==> config.mk <==
export PLATFORM = ihp-sg13g2
export DESIGN_NAME = debug_wb_serializer
export DESIGN_NICKNAME = d
export VERILOG_FILES = /design/src/rtl/debug_wb_serializer.sv
export SDC_FILE = /design/constraint.sdc
export NUM_CORES = 1
export LEC_CHECK = 0
export BUFFER_PORTS_ARGS = -buffer_cell sg13g2_buf_2
export CAP_MARGIN = 20
export CELL_PAD_IN_SITES_DETAIL_PLACEMENT = 1
export CELL_PAD_IN_SITES_GLOBAL_PLACEMENT = 1
export CORE_MARGIN = 25
export CORE_UTILIZATION = 50
export DETAILED_ROUTE_END_ITERATION = 8
export PLACE_DENSITY_LB_ADDON = 0.1
export RECOVER_POWER = 50
export SLEW_MARGIN = 0
export SYNTH_ARGS = -nofsm -noshare
export SYNTH_HDL_FRONTEND = slang
export SYNTH_SLANG_ARGS = --single-unit
==> constraint.sdc <==
create_clock -name clk -period 1.82 [get_ports clk]
set_input_delay 0.091 -clock clk [delete_from_list [all_inputs] [get_ports clk]]
set_output_delay 0.091 -clock clk [all_outputs]
set_load 0.1 [all_outputs]
==> src/rtl/debug_wb_serializer.sv <==
// debug_wb_serializer
//   Collects up to two register writebacks per cycle from a dual-issue core
//   and replays them one per cycle on a single debug trace port. Program
//   order is preserved: within a cycle lane 0 is older than lane 1.
//
// Ports
//   clk, resetn         clock, asynchronous active-low reset
//   wb0_*               commit lane 0 (older): en, rd, wdata, pc
//   wb1_*               commit lane 1 (younger): en, rd, wdata, pc
//   stall_req           registered request to hold writeback (2 slots headroom)
//   debug_wb_pc         serialized commit PC
//   debug_wb_rf_wen     4'hf while an entry is presented, else 0
//   debug_wb_rf_wnum    destination register of the presented entry
//   debug_wb_rf_wdata   write data of the presented entry
//   overflow            sticky: a lane write was lost since reset
//   occupancy           number of queued entries
//
// Handshake: a lane write is offered when wbN_en=1 and is taken in that same
// cycle; there is no ready. stall_req is the only back-pressure and is
// advisory: if the core ignores it and the FIFO cannot hold every offered
// write, the older write is kept, the rest are dropped and overflow is set.
// The trace port has no ready either: debug_wb_rf_wen=4'hf marks a valid beat.
module debug_wb_serializer #(
    parameter int DEPTH   = 8,
    parameter bit DROP_R0 = 1'b1
) (
    input  logic                     clk,
    input  logic                     resetn,
    input  logic                     wb0_en,
    input  logic [4:0]               wb0_rd,
    input  logic [31:0]              wb0_wdata,
    input  logic [31:0]              wb0_pc,
    input  logic                     wb1_en,
    input  logic [4:0]               wb1_rd,
    input  logic [31:0]              wb1_wdata,
    input  logic [31:0]              wb1_pc,
    output logic                     stall_req,
    output logic [31:0]              debug_wb_pc,
    output logic [3:0]               debug_wb_rf_wen,
    output logic [4:0]               debug_wb_rf_wnum,
    output logic [31:0]              debug_wb_rf_wdata,
    output logic                     overflow,
    output logic [$clog2(DEPTH):0]   occupancy
);

    localparam int AW = $clog2(DEPTH);
    localparam int OW = AW + 1;

    typedef struct packed {
        logic [4:0]  rd;
        logic [31:0] wdata;
        logic [31:0] pc;
    } entry_t;

    entry_t          mem [DEPTH];
    logic [AW-1:0]   wr_ptr;
    logic [AW-1:0]   rd_ptr;

    logic            acc0;
    logic            acc1;
    logic            pop;
    logic            ovf_now;
    logic [OW-1:0]   free_cnt;
    logic [OW-1:0]   n_req;
    logic [OW-1:0]   n_push;
    logic [OW-1:0]   occ_next;
    entry_t          lane0_e;
    entry_t          lane1_e;
    entry_t          first_e;
    entry_t          head_e;

    always_comb begin
        acc0     = wb0_en && (!DROP_R0 || (wb0_rd != 5'd0));
        acc1     = wb1_en && (!DROP_R0 || (wb1_rd != 5'd0));
        lane0_e  = '{rd: wb0_rd, wdata: wb0_wdata, pc: wb0_pc};
        lane1_e  = '{rd: wb1_rd, wdata: wb1_wdata, pc: wb1_pc};
        pop      = (occupancy != '0);
        // The slot freed by this cycle's pop is reusable in the same cycle.
        free_cnt = OW'(DEPTH) - occupancy + OW'(pop);
        n_req    = OW'(acc0) + OW'(acc1);
        ovf_now  = (n_req > free_cnt);
        n_push   = ovf_now ? free_cnt : n_req;
        occ_next = occupancy + n_push - OW'(pop);
        // The oldest accepted write always takes the first free slot, so a
        // lane-1-only write lands where lane 0 would have gone.
        first_e  = acc0 ? lane0_e : lane1_e;
        head_e   = mem[rd_ptr];
    end

    // Payload storage needs no reset: occupancy alone says what is valid.
    always_ff @(posedge clk) begin
        if (n_push != '0) begin
            mem[wr_ptr] <= first_e;
        end
        if (n_push == OW'(2)) begin
            mem[wr_ptr + AW'(1)] <= lane1_e;
        end
    end

    always_ff @(posedge clk or negedge resetn) begin
        if (!resetn) begin
            wr_ptr            <= '0;
            rd_ptr            <= '0;
            occupancy         <= '0;
            stall_req         <= 1'b0;
            overflow          <= 1'b0;
            debug_wb_pc       <= '0;
            debug_wb_rf_wen   <= '0;
            debug_wb_rf_wnum  <= '0;
            debug_wb_rf_wdata <= '0;
        end else begin
            wr_ptr    <= wr_ptr + n_push[AW-1:0];
            rd_ptr    <= rd_ptr + AW'(pop);
            occupancy <= occ_next;
            // Raised early enough that the two commits already in flight
            // when the core sees it still fit.
            stall_req <= (occ_next > OW'(DEPTH - 3));
            overflow  <= overflow | ovf_now;
            if (pop) begin
                debug_wb_pc       <= head_e.pc;
                debug_wb_rf_wen   <= 4'hf;
                debug_wb_rf_wnum  <= head_e.rd;
                debug_wb_rf_wdata <= head_e.wdata;
            end else begin
                debug_wb_pc       <= '0;
                debug_wb_rf_wen   <= '0;
                debug_wb_rf_wnum  <= '0;
                debug_wb_rf_wdata <= '0;
            end
        end
    end

endmodule

==> results of run 1 <==
==> layout by cell type (no fill, tap or decap) <==
cell type and count:
sg13g2_mux4_1 138, sg13g2_mux2_1 206, sg13g2_buf_4 46, sg13g2_and2_1 3, sg13g2_buf_8 53, sg13g2_inv_1 489
sg13g2_dfrbpq_1 634, sg13g2_nand3_1 7, sg13g2_nand2_1 7, sg13g2_or2_1 6, sg13g2_and4_1 1, sg13g2_tiehi 552
sg13g2_buf_1 385, sg13g2_nor4_2 4, sg13g2_o21ai_1 482, sg13g2_nand2b_1 1, sg13g2_xnor2_1 6, sg13g2_buf_16 100
sg13g2_a21oi_1 76, sg13g2_a21o_1 8, sg13g2_a22oi_1 478, sg13g2_nand4_1 3, sg13g2_nor3_1 11, sg13g2_dlygate4sd3_1 1
sg13g2_or4_1 1, sg13g2_nor2b_1 70, sg13g2_or2_2 2, sg13g2_nand3b_1 1, sg13g2_nor2_2 5, sg13g2_or3_1 1
sg13g2_a21oi_2 2, sg13g2_buf_2 251, sg13g2_a221oi_1 7, sg13g2_nor3_2 3, sg13g2_nor2_1 78, sg13g2_xor2_1 1
==> cells by family after synthesis <==
family / count (synthesis) / share of synthesized area
xor+xnor: 7 / 0.001707
compound gates: 1053 / 0.1760
buf+inv: 892 / 0.1191
mux: 344 / 0.1511
other cells: 1 / 0.0001219
simple gates: 204 / 0.03014
flops: 634 / 0.5217
==> metal layers <==
metal,track usage,part of all wire
Metal2,0.3137,0.53
Metal3,0.2013,0.44
Metal4,0.002719,0.034
Metal5,0,0.00059
==> repair_timing <==
item	in CTS	in global routing
setup endpoints to repair	0	189
hold endpoints to repair	2	0
hold buffers	1	0
setup buffers	0	2
gates resized for setup	0	17
==> power breakdown <==
part	switching (mW)	total, mW	internal [mW]
registers	2.34	30.8	28.4
clock network	4.23	12.0	7.82
logic	12.0	21.4	9.41
==> cell type report <==
class                           instances  area share
Sequential cell                       634      0.4395
Multi-Input combinational cell       1608      0.3028
Timing Repair Buffer                  738      0.1004
Clock buffer                           98     0.06290
Tie cell                              552     0.05669
Inverter                              489     0.03766
==> worst max-delay path, delay by kind of cell <==
family | cells | cell delay, ps
buffers and inverters | 7 | 1210
AO/OA/AOI/OAI | 3 | 360
AND/OR/NAND/NOR | 2 | 310
==> per-stage QoR <==
stage	hold slack (ps)	worst slack [ps]	cells	setup TNS [ps]
2_1_floorplan	188.0	34.91	3686	0
3_3_place_gp	281.2	-53.25	4017	-161.4
5_1_grt	58.45	-26.13	4119	-105.3
4_1_cts	48.79	23.64	4117	0
6_report	108.6	48.45	4119	0
3_5_place_dp	277.2	-92.93	4018	-8224
==> registers in the layout (all words and copies together) (netlist names) <==
register / count
debug_wb_rf_wnum: 5
mem: 552
wr_ptr: 3
stall_req: 1
debug_wb_rf_wdata: 32
overflow: 1
debug_wb_rf_wen: 1
debug_wb_pc: 32
occupancy: 4
rd_ptr: 3
==> path summary, 6_finish.rpt <==
| kind | from | cells after the start | endpoint |
|---|---|---|---|
| worst max-delay path | wb1_rd[3] | 12 | mem[7][41] |
| worst min-delay path | wb0_rd[3] | 3 | mem[1][67] |
| worst max register to register | occupancy[1] | 10 | mem[7][41] |
| worst min register to register | overflow | 1 | overflow |
| max in group asynchronous | resetn | 4 | debug_wb_pc[22] |
| min in group asynchronous | resetn | 1 | debug_wb_pc[10] |
==> parameters.txt, run 1 <==
Parameter                              Value

Clock tree
  Total number of clock tree sinks    634
  Maximum count of clock buffers along a single path    3
  Clock tree from TritonCTS    built
  Clock-pin slew on the worst setup and hold paths    20 ps
  Root buffer cell    sg13g2_buf_16
  Clock network latency to the later pin of the worst-skew pair    350 ps
  Number of buffers inserted during clock tree synthesis    97
  Max H-tree Level    4

Synth
  Synth Instances    3,135
  Register bit count reported by yosys    634
  Post-synthesis cell area    59,550 um^2
  Synth area leader    sg13g2_dfrbpq_1
  Unique masters post-synth    35
  Synth area leaders    sg13g2_dfrbpq_1, sg13g2_mux4_1, sg13g2_a22oi_1
  Most common flop cell mapped by yosys    sg13g2_dfrbpq_1
  Post-synthesis area per instance    18.99 um^2
  Most instantiated cells after synthesis    sg13g2_dfrbpq_1, sg13g2_inv_1, sg13g2_o21ai_1
  Syn. warnings    1
  Top-area cell type share of the netlist area    0.5217
  Cell with the most instances after synthesis    sg13g2_dfrbpq_1
  Sequential cell area fraction in the yosys report    0.5217

Final layout
  Antenna cells    0
  Fraction of final layout cells with drive strength greater than 1    0.1131
  Fillers    7,318
  P&R area growth vs syn    18.67%
  Final Core Density    0.6027
  Finished layout cell area    70,670 um^2
  Area taken by flip-flops and latches    31,060 um^2
  Final net count    4,262
  Area used by multi-input combinational logic    21,400 um^2

Power and ir drop
  P_leak    2980 nW
  Pwr dens    909.4 nW/um^2
  Maximum resistive drop on vdd    16.05 mV
  Overall power of the completed layout    64.27 mW

Global routing
  Overall track demand over capacity in global routing    0.1267
  Total global routing overflow    0
  Via count of the first global-routing pass    28,285
  Wire length of the first global-routing pass    227.5 mm
  Pin count of the biggest net entering global routing    17
  Initial antenna violation count    0

Outcome
  Failing checks    fanout limit
  Result of the run    finished, violations left

Routing
  Metal3 layer wire length in the routed design    68.03 mm
  Routed WL per cell    37.68 um
  Metal4 routed WL    5.269 mm
  Residual DRC count    0
  1st-iter DRT viols    1,568
  Routed length on Metal2    81.84 mm
  Post-detailed-route via-to-cell ratio    6.487
  Routed wire length    155.2 mm
  First-pass iteration count of the detailed router    5
  Number of antenna-violating nets in the routed design    0
  Vias after detailed routing    26,720

Floorplanning
  Die Outline Area    156,100 um^2
  Row Count    90
  Starting density of the core    0.5079
  Area inside the core boundary    117,200 um^2
  Die Span X    395.1 um
  I/O pin count    221
  Die Y-Extent    395.1 um
  Number of well taps    0

Placed design
  Half-perimeter wire length after detailed placement    119.0 mm
  Placed inst area    66,410 um^2
  Placer Congestion    0.5292
  Buffers added on ports    220

Setup path
  Critical-path maximum fanout    8
  Nature of the critical path endpoint    register
  Max incr delay on CP    350 ps
  Critical path type    input port to register
  Cells traversed along the worst timing path    dlygate4sd3_1 -> buf_2 -> inv_1 -> a21oi_2 -> nand3b_1 -> buf_1 -> nor3_1 -> buf_2 -> buf_8 -> buf_2 -> a22oi_1 -> o21ai_1
  Most numerous cell on the critical path    sg13g2_buf_2
  Startpoint kind of the worst setup timing path    input port
  Slowest cell on crit path    sg13g2_dlygate4sd3_1
  Data required, critical path    2020 ps
  Reg-to-reg slack, setup    50 ps
  Arrival time at the worst endpoint    1970 ps

Timing
  Final setup violating endpoints    0
  Fmax achieved    564.5 MHz
  Max-fanout violation count    1
  Total count of max-transition violations in the final report    0
  Transition at the pin with the smallest max-transition slack    478.6 ps
  Setup repair after global routing missed its margin    true
  Portion of the clock cycle consumed by the worst path in the final layout    0.9734
  Post-layout minimum cycle time    1772 ps
  Slew headroom    0.8091
  Hold Vio Cnt, Final    0
  Post-route clock skew    12.73 ps

Worst hold path
  Class of the tightest hold or removal check    input port to register

Flow run
  # Max-Cap Violations    0
Power figures use the tool's default switching activity.
==> run 2: changes to the inputs <==
--- a/config.mk
+++ b/config.mk
@@ -10,7 +10,7 @@
 export CELL_PAD_IN_SITES_DETAIL_PLACEMENT = 1
 export CELL_PAD_IN_SITES_GLOBAL_PLACEMENT = 1
 export CORE_MARGIN = 25
-export CORE_UTILIZATION = 50
+export CORE_UTILIZATION = 45
 export DETAILED_ROUTE_END_ITERATION = 8
 export PLACE_DENSITY_LB_ADDON = 0.1
 export RECOVER_POWER = 50
==> constraint.sdc (replaced) <==
create_clock -name clk -period 1.47 [get_ports clk]
set_input_delay 0.0735 -clock clk [delete_from_list [all_inputs] [get_ports clk]]
set_output_delay 0.0735 -clock clk [all_outputs]
set_load 0.1 [all_outputs]
==> parameters.txt, run 2 (synthesis results as in run 1) <==
Parameter                              Value

Final layout
  Most common library cell in the layout ignoring fill and taps    sg13g2_dfrbpq_1
  Finished layout cell area    77,100 um^2
  Final net count    4,464
  Antenna cells    0
  Max reg flops    552
  Regs by FF count    mem: 552 flops, debug_wb_pc: 32 flops, debug_wb_rf_wdata: 32 flops
  Largest register by flop count    mem
  Fraction of final layout cells with drive strength greater than 1    0.1745
  Filler-free cell count of the finished design    4,321
  Fillers    8,009
  Commonest non-fill, non-tap cells in the layout    sg13g2_dfrbpq_1, sg13g2_tiehi, sg13g2_inv_1, sg13g2_o21ai_1, sg13g2_a22oi_1
  P&R area growth vs syn    29.47%

Timing
  Worst hold slack    75.92 ps
  Total count of max-transition violations in the final report    0
  Max-fanout violation count    1
  Hold Vio Cnt, Final    0
  Portion of the clock cycle consumed by the worst path in the final layout    1.036
  Fmax achieved    656.4 MHz
  Post-route clock skew    10.41 ps
  Transition at the pin with the smallest max-transition slack    455.5 ps
  Final worst slack    -53.53 ps
  Final setup violating endpoints    90
  Slew headroom    0.8183
  Setup tns final    -1049 ps
  Setup repair after global routing missed its margin    true
  Post-layout minimum cycle time    1524 ps

Routing
  Routed length on Metal2    83.61 mm
  Residual DRC count    0
  Routed WL per cell    36.80 um
  Number of antenna-violating nets in the routed design    0
  Post-detailed-route via-to-cell ratio    6.267
  Metal3 layer wire length in the routed design    71.30 mm
  Metal4 routed WL    4.074 mm
  Top layer reached by signal wires    Metal5
  First-pass iteration count of the detailed router    4
  Vias after detailed routing    27,078
  1st-iter DRT viols    1,445
  Routed wire length    159.0 mm

Outcome
  Failing checks    fanout limit, setup timing
  Result of the run    finished, violations left

Clock tree
  Maximum count of clock buffers along a single path    3
  Clock network latency to the later pin of the worst-skew pair    340 ps
  Clock-pin slew on the worst setup and hold paths    20 ps
  Max H-tree Level    4
  Number of buffers inserted during clock tree synthesis    97
  Root buffer cell    sg13g2_buf_16
  Clock tree from TritonCTS    built
  Total number of clock tree sinks    634

Setup path
  Reg-to-reg critical path endpoint    mem[1][22]
  Cells traversed along the worst timing path    nor2_2 -> and2_2 -> buf_1 -> nand3b_1 -> buf_4 -> nor4_2 -> buf_2 -> or2_2 -> buf_8 -> buf_16 -> o21ai_1
  Critical path type    register to register
  Depth of the most critical reg-to-reg path    11
  Instance count on the critical path    11
  Crit path from    occupancy[1]
  Max incr delay on CP    190 ps
  Data required, critical path    1670 ps
  Nature of the critical path endpoint    register
  Crit path buf inv count    5
  Critical-path maximum fanout    7
  Reg-to-reg slack, setup    -50 ps
  Critical path endpoint    mem[1][22]
  Startpoint kind of the worst setup timing path    register
  Cell family with the largest share of critical-path delay    simple AND/OR/NAND/NOR gates
  Arrival time at the worst endpoint    1730 ps
  Beginning of the worst register-to-register path    occupancy[1]
  Slowest cell on crit path    sg13g2_dfrbpq_2

Power and ir drop
  P_leak    3558 nW
  Maximum resistive drop on vdd    33.18 mV
  Pwr dens    1083 nW/um^2

Global routing
  Via count of the first global-routing pass    29,226
  Wire length of the first global-routing pass    235.1 mm
  Pin count of the biggest net entering global routing    17
  Initial antenna violation count    0
  Total global routing overflow    0
  Overall track demand over capacity in global routing    0.1183

Floorplanning
  Die Outline Area    171,200 um^2
  Starting density of the core    0.4570
  I/O pin count    221
  Die Y-Extent    413.8 um
  Area inside the core boundary    130,300 um^2
  Die Span X    413.8 um
  Number of well taps    0
  Row Count    95

Placed design
  Half-perimeter wire length after detailed placement    121.7 mm
  Cell total after placement    4,185
  Placed inst area    71,010 um^2
  Buffers added on ports    220
  Placer Congestion    0.5260

Flow run
  # Max-Cap Violations    0

Worst hold path
  Class of the tightest hold or removal check    input port to register
## run 2: cell types whose count changed in the layout (fill, tap and decap cells not counted), moves of 7 or more
cell	delta
sg13g2_buf_1	-69
sg13g2_nor3_2	+7
sg13g2_buf_4	+36
sg13g2_buf_2	+20
sg13g2_nor3_1	-7
sg13g2_buf_16	+50
sg13g2_buf_8	+164
## run 2: tightest hold or removal path: stages
cell and delay [ps]:
sg13g2_buf_2 70, sg13g2_inv_2 60, sg13g2_buf_1 100, sg13g2_a221oi_1 80
## run 2: stage by stage
stage               total power [mW]  utilization  worst slack, ps
floorplan                      57.20            -           -77.30
global placement               66.26       0.5449           -224.9
detailed placement             67.38       0.5449           -209.4
CTS                            83.02       0.5850           -45.06
global route                   87.05       0.5917           -154.5
finish                         83.50       0.5917           -53.53
## run 2: worst min path at each step
stage                     endpoint  slack (ps)  depth (start not counted)        from
finish                  mem[5][67]          80                          4   wb1_rd[3]
global route            mem[1][67]          20                          4   wb1_rd[3]
CTS                     mem[5][67]          10                          4   wb1_rd[3]
detailed placement      mem[4][52]         290                          2  mem[4][52]
global placement         mem[1][1]         280                          2   mem[1][1]
floorplan           debug_wb_pc[0]         170                          0      resetn
## run 2: area by class of cell
type / count / area, um^2 / share of cell area
timing repair buffer: 940 / 13450 / 0.1745
inverter: 489 / 2664 / 0.03455
sequential: 634 / 31060 / 0.4029
clock buffer: 98 / 4445 / 0.05766
multi-input combinational: 1608 / 21470 / 0.2784
tie: 552 / 4006 / 0.05196
## run 2: repair_timing
item	4_1_cts	5_1_grt
endpoints found under the hold margin	5	0
setup endpoints to repair	429	540
pin swaps	12	26
setup buffers	11	27
cloned	0	0
resized for setup	68	75
hold buffers	2	0
## run 2: where the power goes
group          switching [mW]  internal [mW]
Sequential               2.85           35.2
Clock                    5.29           9.68
Combinational            15.7           14.8
## run 2: metal layers
| layer | track usage | up-vias |
|---|---|---|
| Metal5 | 0 | - |
| Metal4 | 0.001562 | 4 |
| Metal3 | 0.1936 | 573 |
| Metal2 | 0.2866 | 13031 |
| Metal1 | - | 13470 |
==> run 3: changes to the inputs <==
--- a/config.mk
+++ b/config.mk
@@ -9,6 +9,7 @@
 export CAP_MARGIN = 20
 export CELL_PAD_IN_SITES_DETAIL_PLACEMENT = 1
 export CELL_PAD_IN_SITES_GLOBAL_PLACEMENT = 1
+export CORE_ASPECT_RATIO = 2
 export CORE_MARGIN = 25
 export CORE_UTILIZATION = 45
 export DETAILED_ROUTE_END_ITERATION = 8
==> parameters.txt, run 3 (synthesis results as in run 1) <==
Parameter                              Value

Timing
  Post-layout minimum cycle time    1517 ps
  Fmax achieved    659.2 MHz
  Slew headroom    0.7601
  Total count of max-transition violations in the final report    0
  Setup repair after global routing missed its margin    true
  Max-fanout violation count    1
  Final worst slack    -47.08 ps
  Transition at the pin with the smallest max-transition slack    601.5 ps
  Portion of the clock cycle consumed by the worst path in the final layout    1.032
  Post-route clock skew    18.53 ps
  Final setup violating endpoints    19
  Hold Vio Cnt, Final    0

Clock tree
  Clock tree from TritonCTS    built
  Number of buffers inserted during clock tree synthesis    97
  Clock network latency to the later pin of the worst-skew pair    350 ps
  Maximum count of clock buffers along a single path    3
  Root buffer cell    sg13g2_buf_16
  Total number of clock tree sinks    634
  Clock-pin slew on the worst setup and hold paths    20 ps
  Max H-tree Level    4

Floorplanning
  Row Count    135
  Number of well taps    0
  Starting density of the core    0.4553
  Die Y-Extent    564.5 um
  Die Span X    307.2 um
  I/O pin count    221
  Die Outline Area    173,400 um^2
  Area inside the core boundary    130,800 um^2

Routing
  Routed WL per cell    38.39 um
  Routed wire length    165.2 mm
  Number of antenna-violating nets in the routed design    0
  Vias after detailed routing    27,859
  First-pass iteration count of the detailed router    5
  Residual DRC count    0
  Post-detailed-route via-to-cell ratio    6.476
  1st-iter DRT viols    1,887

Worst hold path
  Class of the tightest hold or removal check    input port to register

Power and ir drop
  Pwr dens    1090 nW/um^2
  Maximum resistive drop on vdd    15.27 mV
  P_leak    3616 nW

Flow run
  # Max-Cap Violations    0

Final layout
  Final net count    4,445
  P&R area growth vs syn    28.35%
  Max reg flops    552
  Fillers    8,075
  Fraction of final layout cells with drive strength greater than 1    0.1760
  Area used by multi-input combinational logic    21,450 um^2
  Filler-free cell count of the finished design    4,302
  Area taken by flip-flops and latches    31,070 um^2
  Regs by FF count    mem: 552 flops, debug_wb_pc: 32 flops, debug_wb_rf_wdata: 32 flops
  Commonest non-fill, non-tap cells in the layout    sg13g2_dfrbpq_1, sg13g2_tiehi, sg13g2_inv_1, sg13g2_o21ai_1, sg13g2_a22oi_1
  Largest register by flop count    mem
  Most common library cell in the layout ignoring fill and taps    sg13g2_dfrbpq_1
  Final Core Density    0.5843
  Antenna cells    0

Placed design
  Setup WS pre-CTS    -178.3 ps
  Cell total after placement    4,141
  Buffers added on ports    220
  Half-perimeter wire length after detailed placement    126.0 mm
  Placer Congestion    0.5284

Setup path
  Max incr delay on CP    190 ps
  Slowest cell on crit path    sg13g2_dfrbpq_2
  Arrival time at the worst endpoint    1740 ps
  Crit path buf inv count    5
  Startpoint kind of the worst setup timing path    register
  Most numerous cell on the critical path    sg13g2_buf_16
  Cells traversed along the worst timing path    nor2_2 -> and2_1 -> nand3b_1 -> buf_8 -> nor4_2 -> buf_4 -> or2_2 -> buf_16 -> buf_16 -> buf_2 -> o21ai_1
  Critical-path maximum fanout    8
  Nature of the critical path endpoint    register
  Data required, critical path    1700 ps
  Critical path type    register to register
  Cell family with the largest share of critical-path delay    simple AND/OR/NAND/NOR gates

Global routing
  Wire length of the first global-routing pass    236.9 mm
  Pin count of the biggest net entering global routing    17
  Grt Metal2 use    0.3194
  Via count of the first global-routing pass    28,629
  Initial antenna violation count    1
  Total global routing overflow    0
  Overall track demand over capacity in global routing    0.1207
  Metal3 usage in global routing    0.1716
  Metal4 Track Usage GR    0.006697
  Global routing's busiest layer    Metal2

Outcome
  Failing checks    fanout limit, setup timing
  Result of the run    finished, violations left
run 3: cell type report:
class	count	area share
tie	552	0.05242
timing repair buffer	921	0.1675
multi-input combinational	1608	0.2806
clock buffer	98	0.05816
inverter	489	0.03485
sequential	634	0.4065
run 3: final timing paths:
path,from,endpoint,slack (ps),cells past startpoint
max,occupancy[2],mem[1][33],-50,11
min,wb0_rd[3],mem[5][67],90,4
max reg2reg,occupancy[2],mem[1][33],-50,11
min reg2reg,mem[6][5],mem[6][5],300,2
max in group asynchronous,resetn,debug_wb_rf_wdata[7],470,3
min in group asynchronous,resetn,debug_wb_rf_wdata[4],500,2
run 3: through the flow:
stage               power (mW)  area (um^2)  TNS [ps]  hold slack [ps]
floorplan                57.20        63990    -11850            170.5
global placement         65.48        69340    -37620            281.4
detailed placement       66.57        69350    -43950            288.7
CTS                      81.86        74010    -70.65           0.7320
global route             86.75        76430    -14460            16.67
finish                   83.29        76430    -338.4            87.19
run 3: report_power, final:
group	internal [mW]	total (mW)	switching (mW)
logic	14.5	30.2	15.7
registers	35.2	38.1	2.88
clock network	9.68	15.0	5.31
total	59.4	83.3	23.9
run 3: metal layers:
layer | routed length, um | share of wire | up-vias
Metal2 | 92430 | 0.56 | 13476
Metal5 | 35 | 0.00021 | -
Metal3 | 65160 | 0.39 | 939
Metal1 | - | - | 13436
Metal4 | 7542 | 0.046 | 8
run 3: timing repair:
action                     CTS  global route
gates resized for setup     27           199
setup endpoints to repair  111           457
hold buffers                 2             0
pin swaps                    4            30
hold endpoints to repair     2             0
setup buffers                5            58
run 3: worst min-delay path: stages:
cell             delay, ps
sg13g2_buf_2            70
sg13g2_buf_1            80
sg13g2_a21oi_1         100
sg13g2_a221oi_1         70
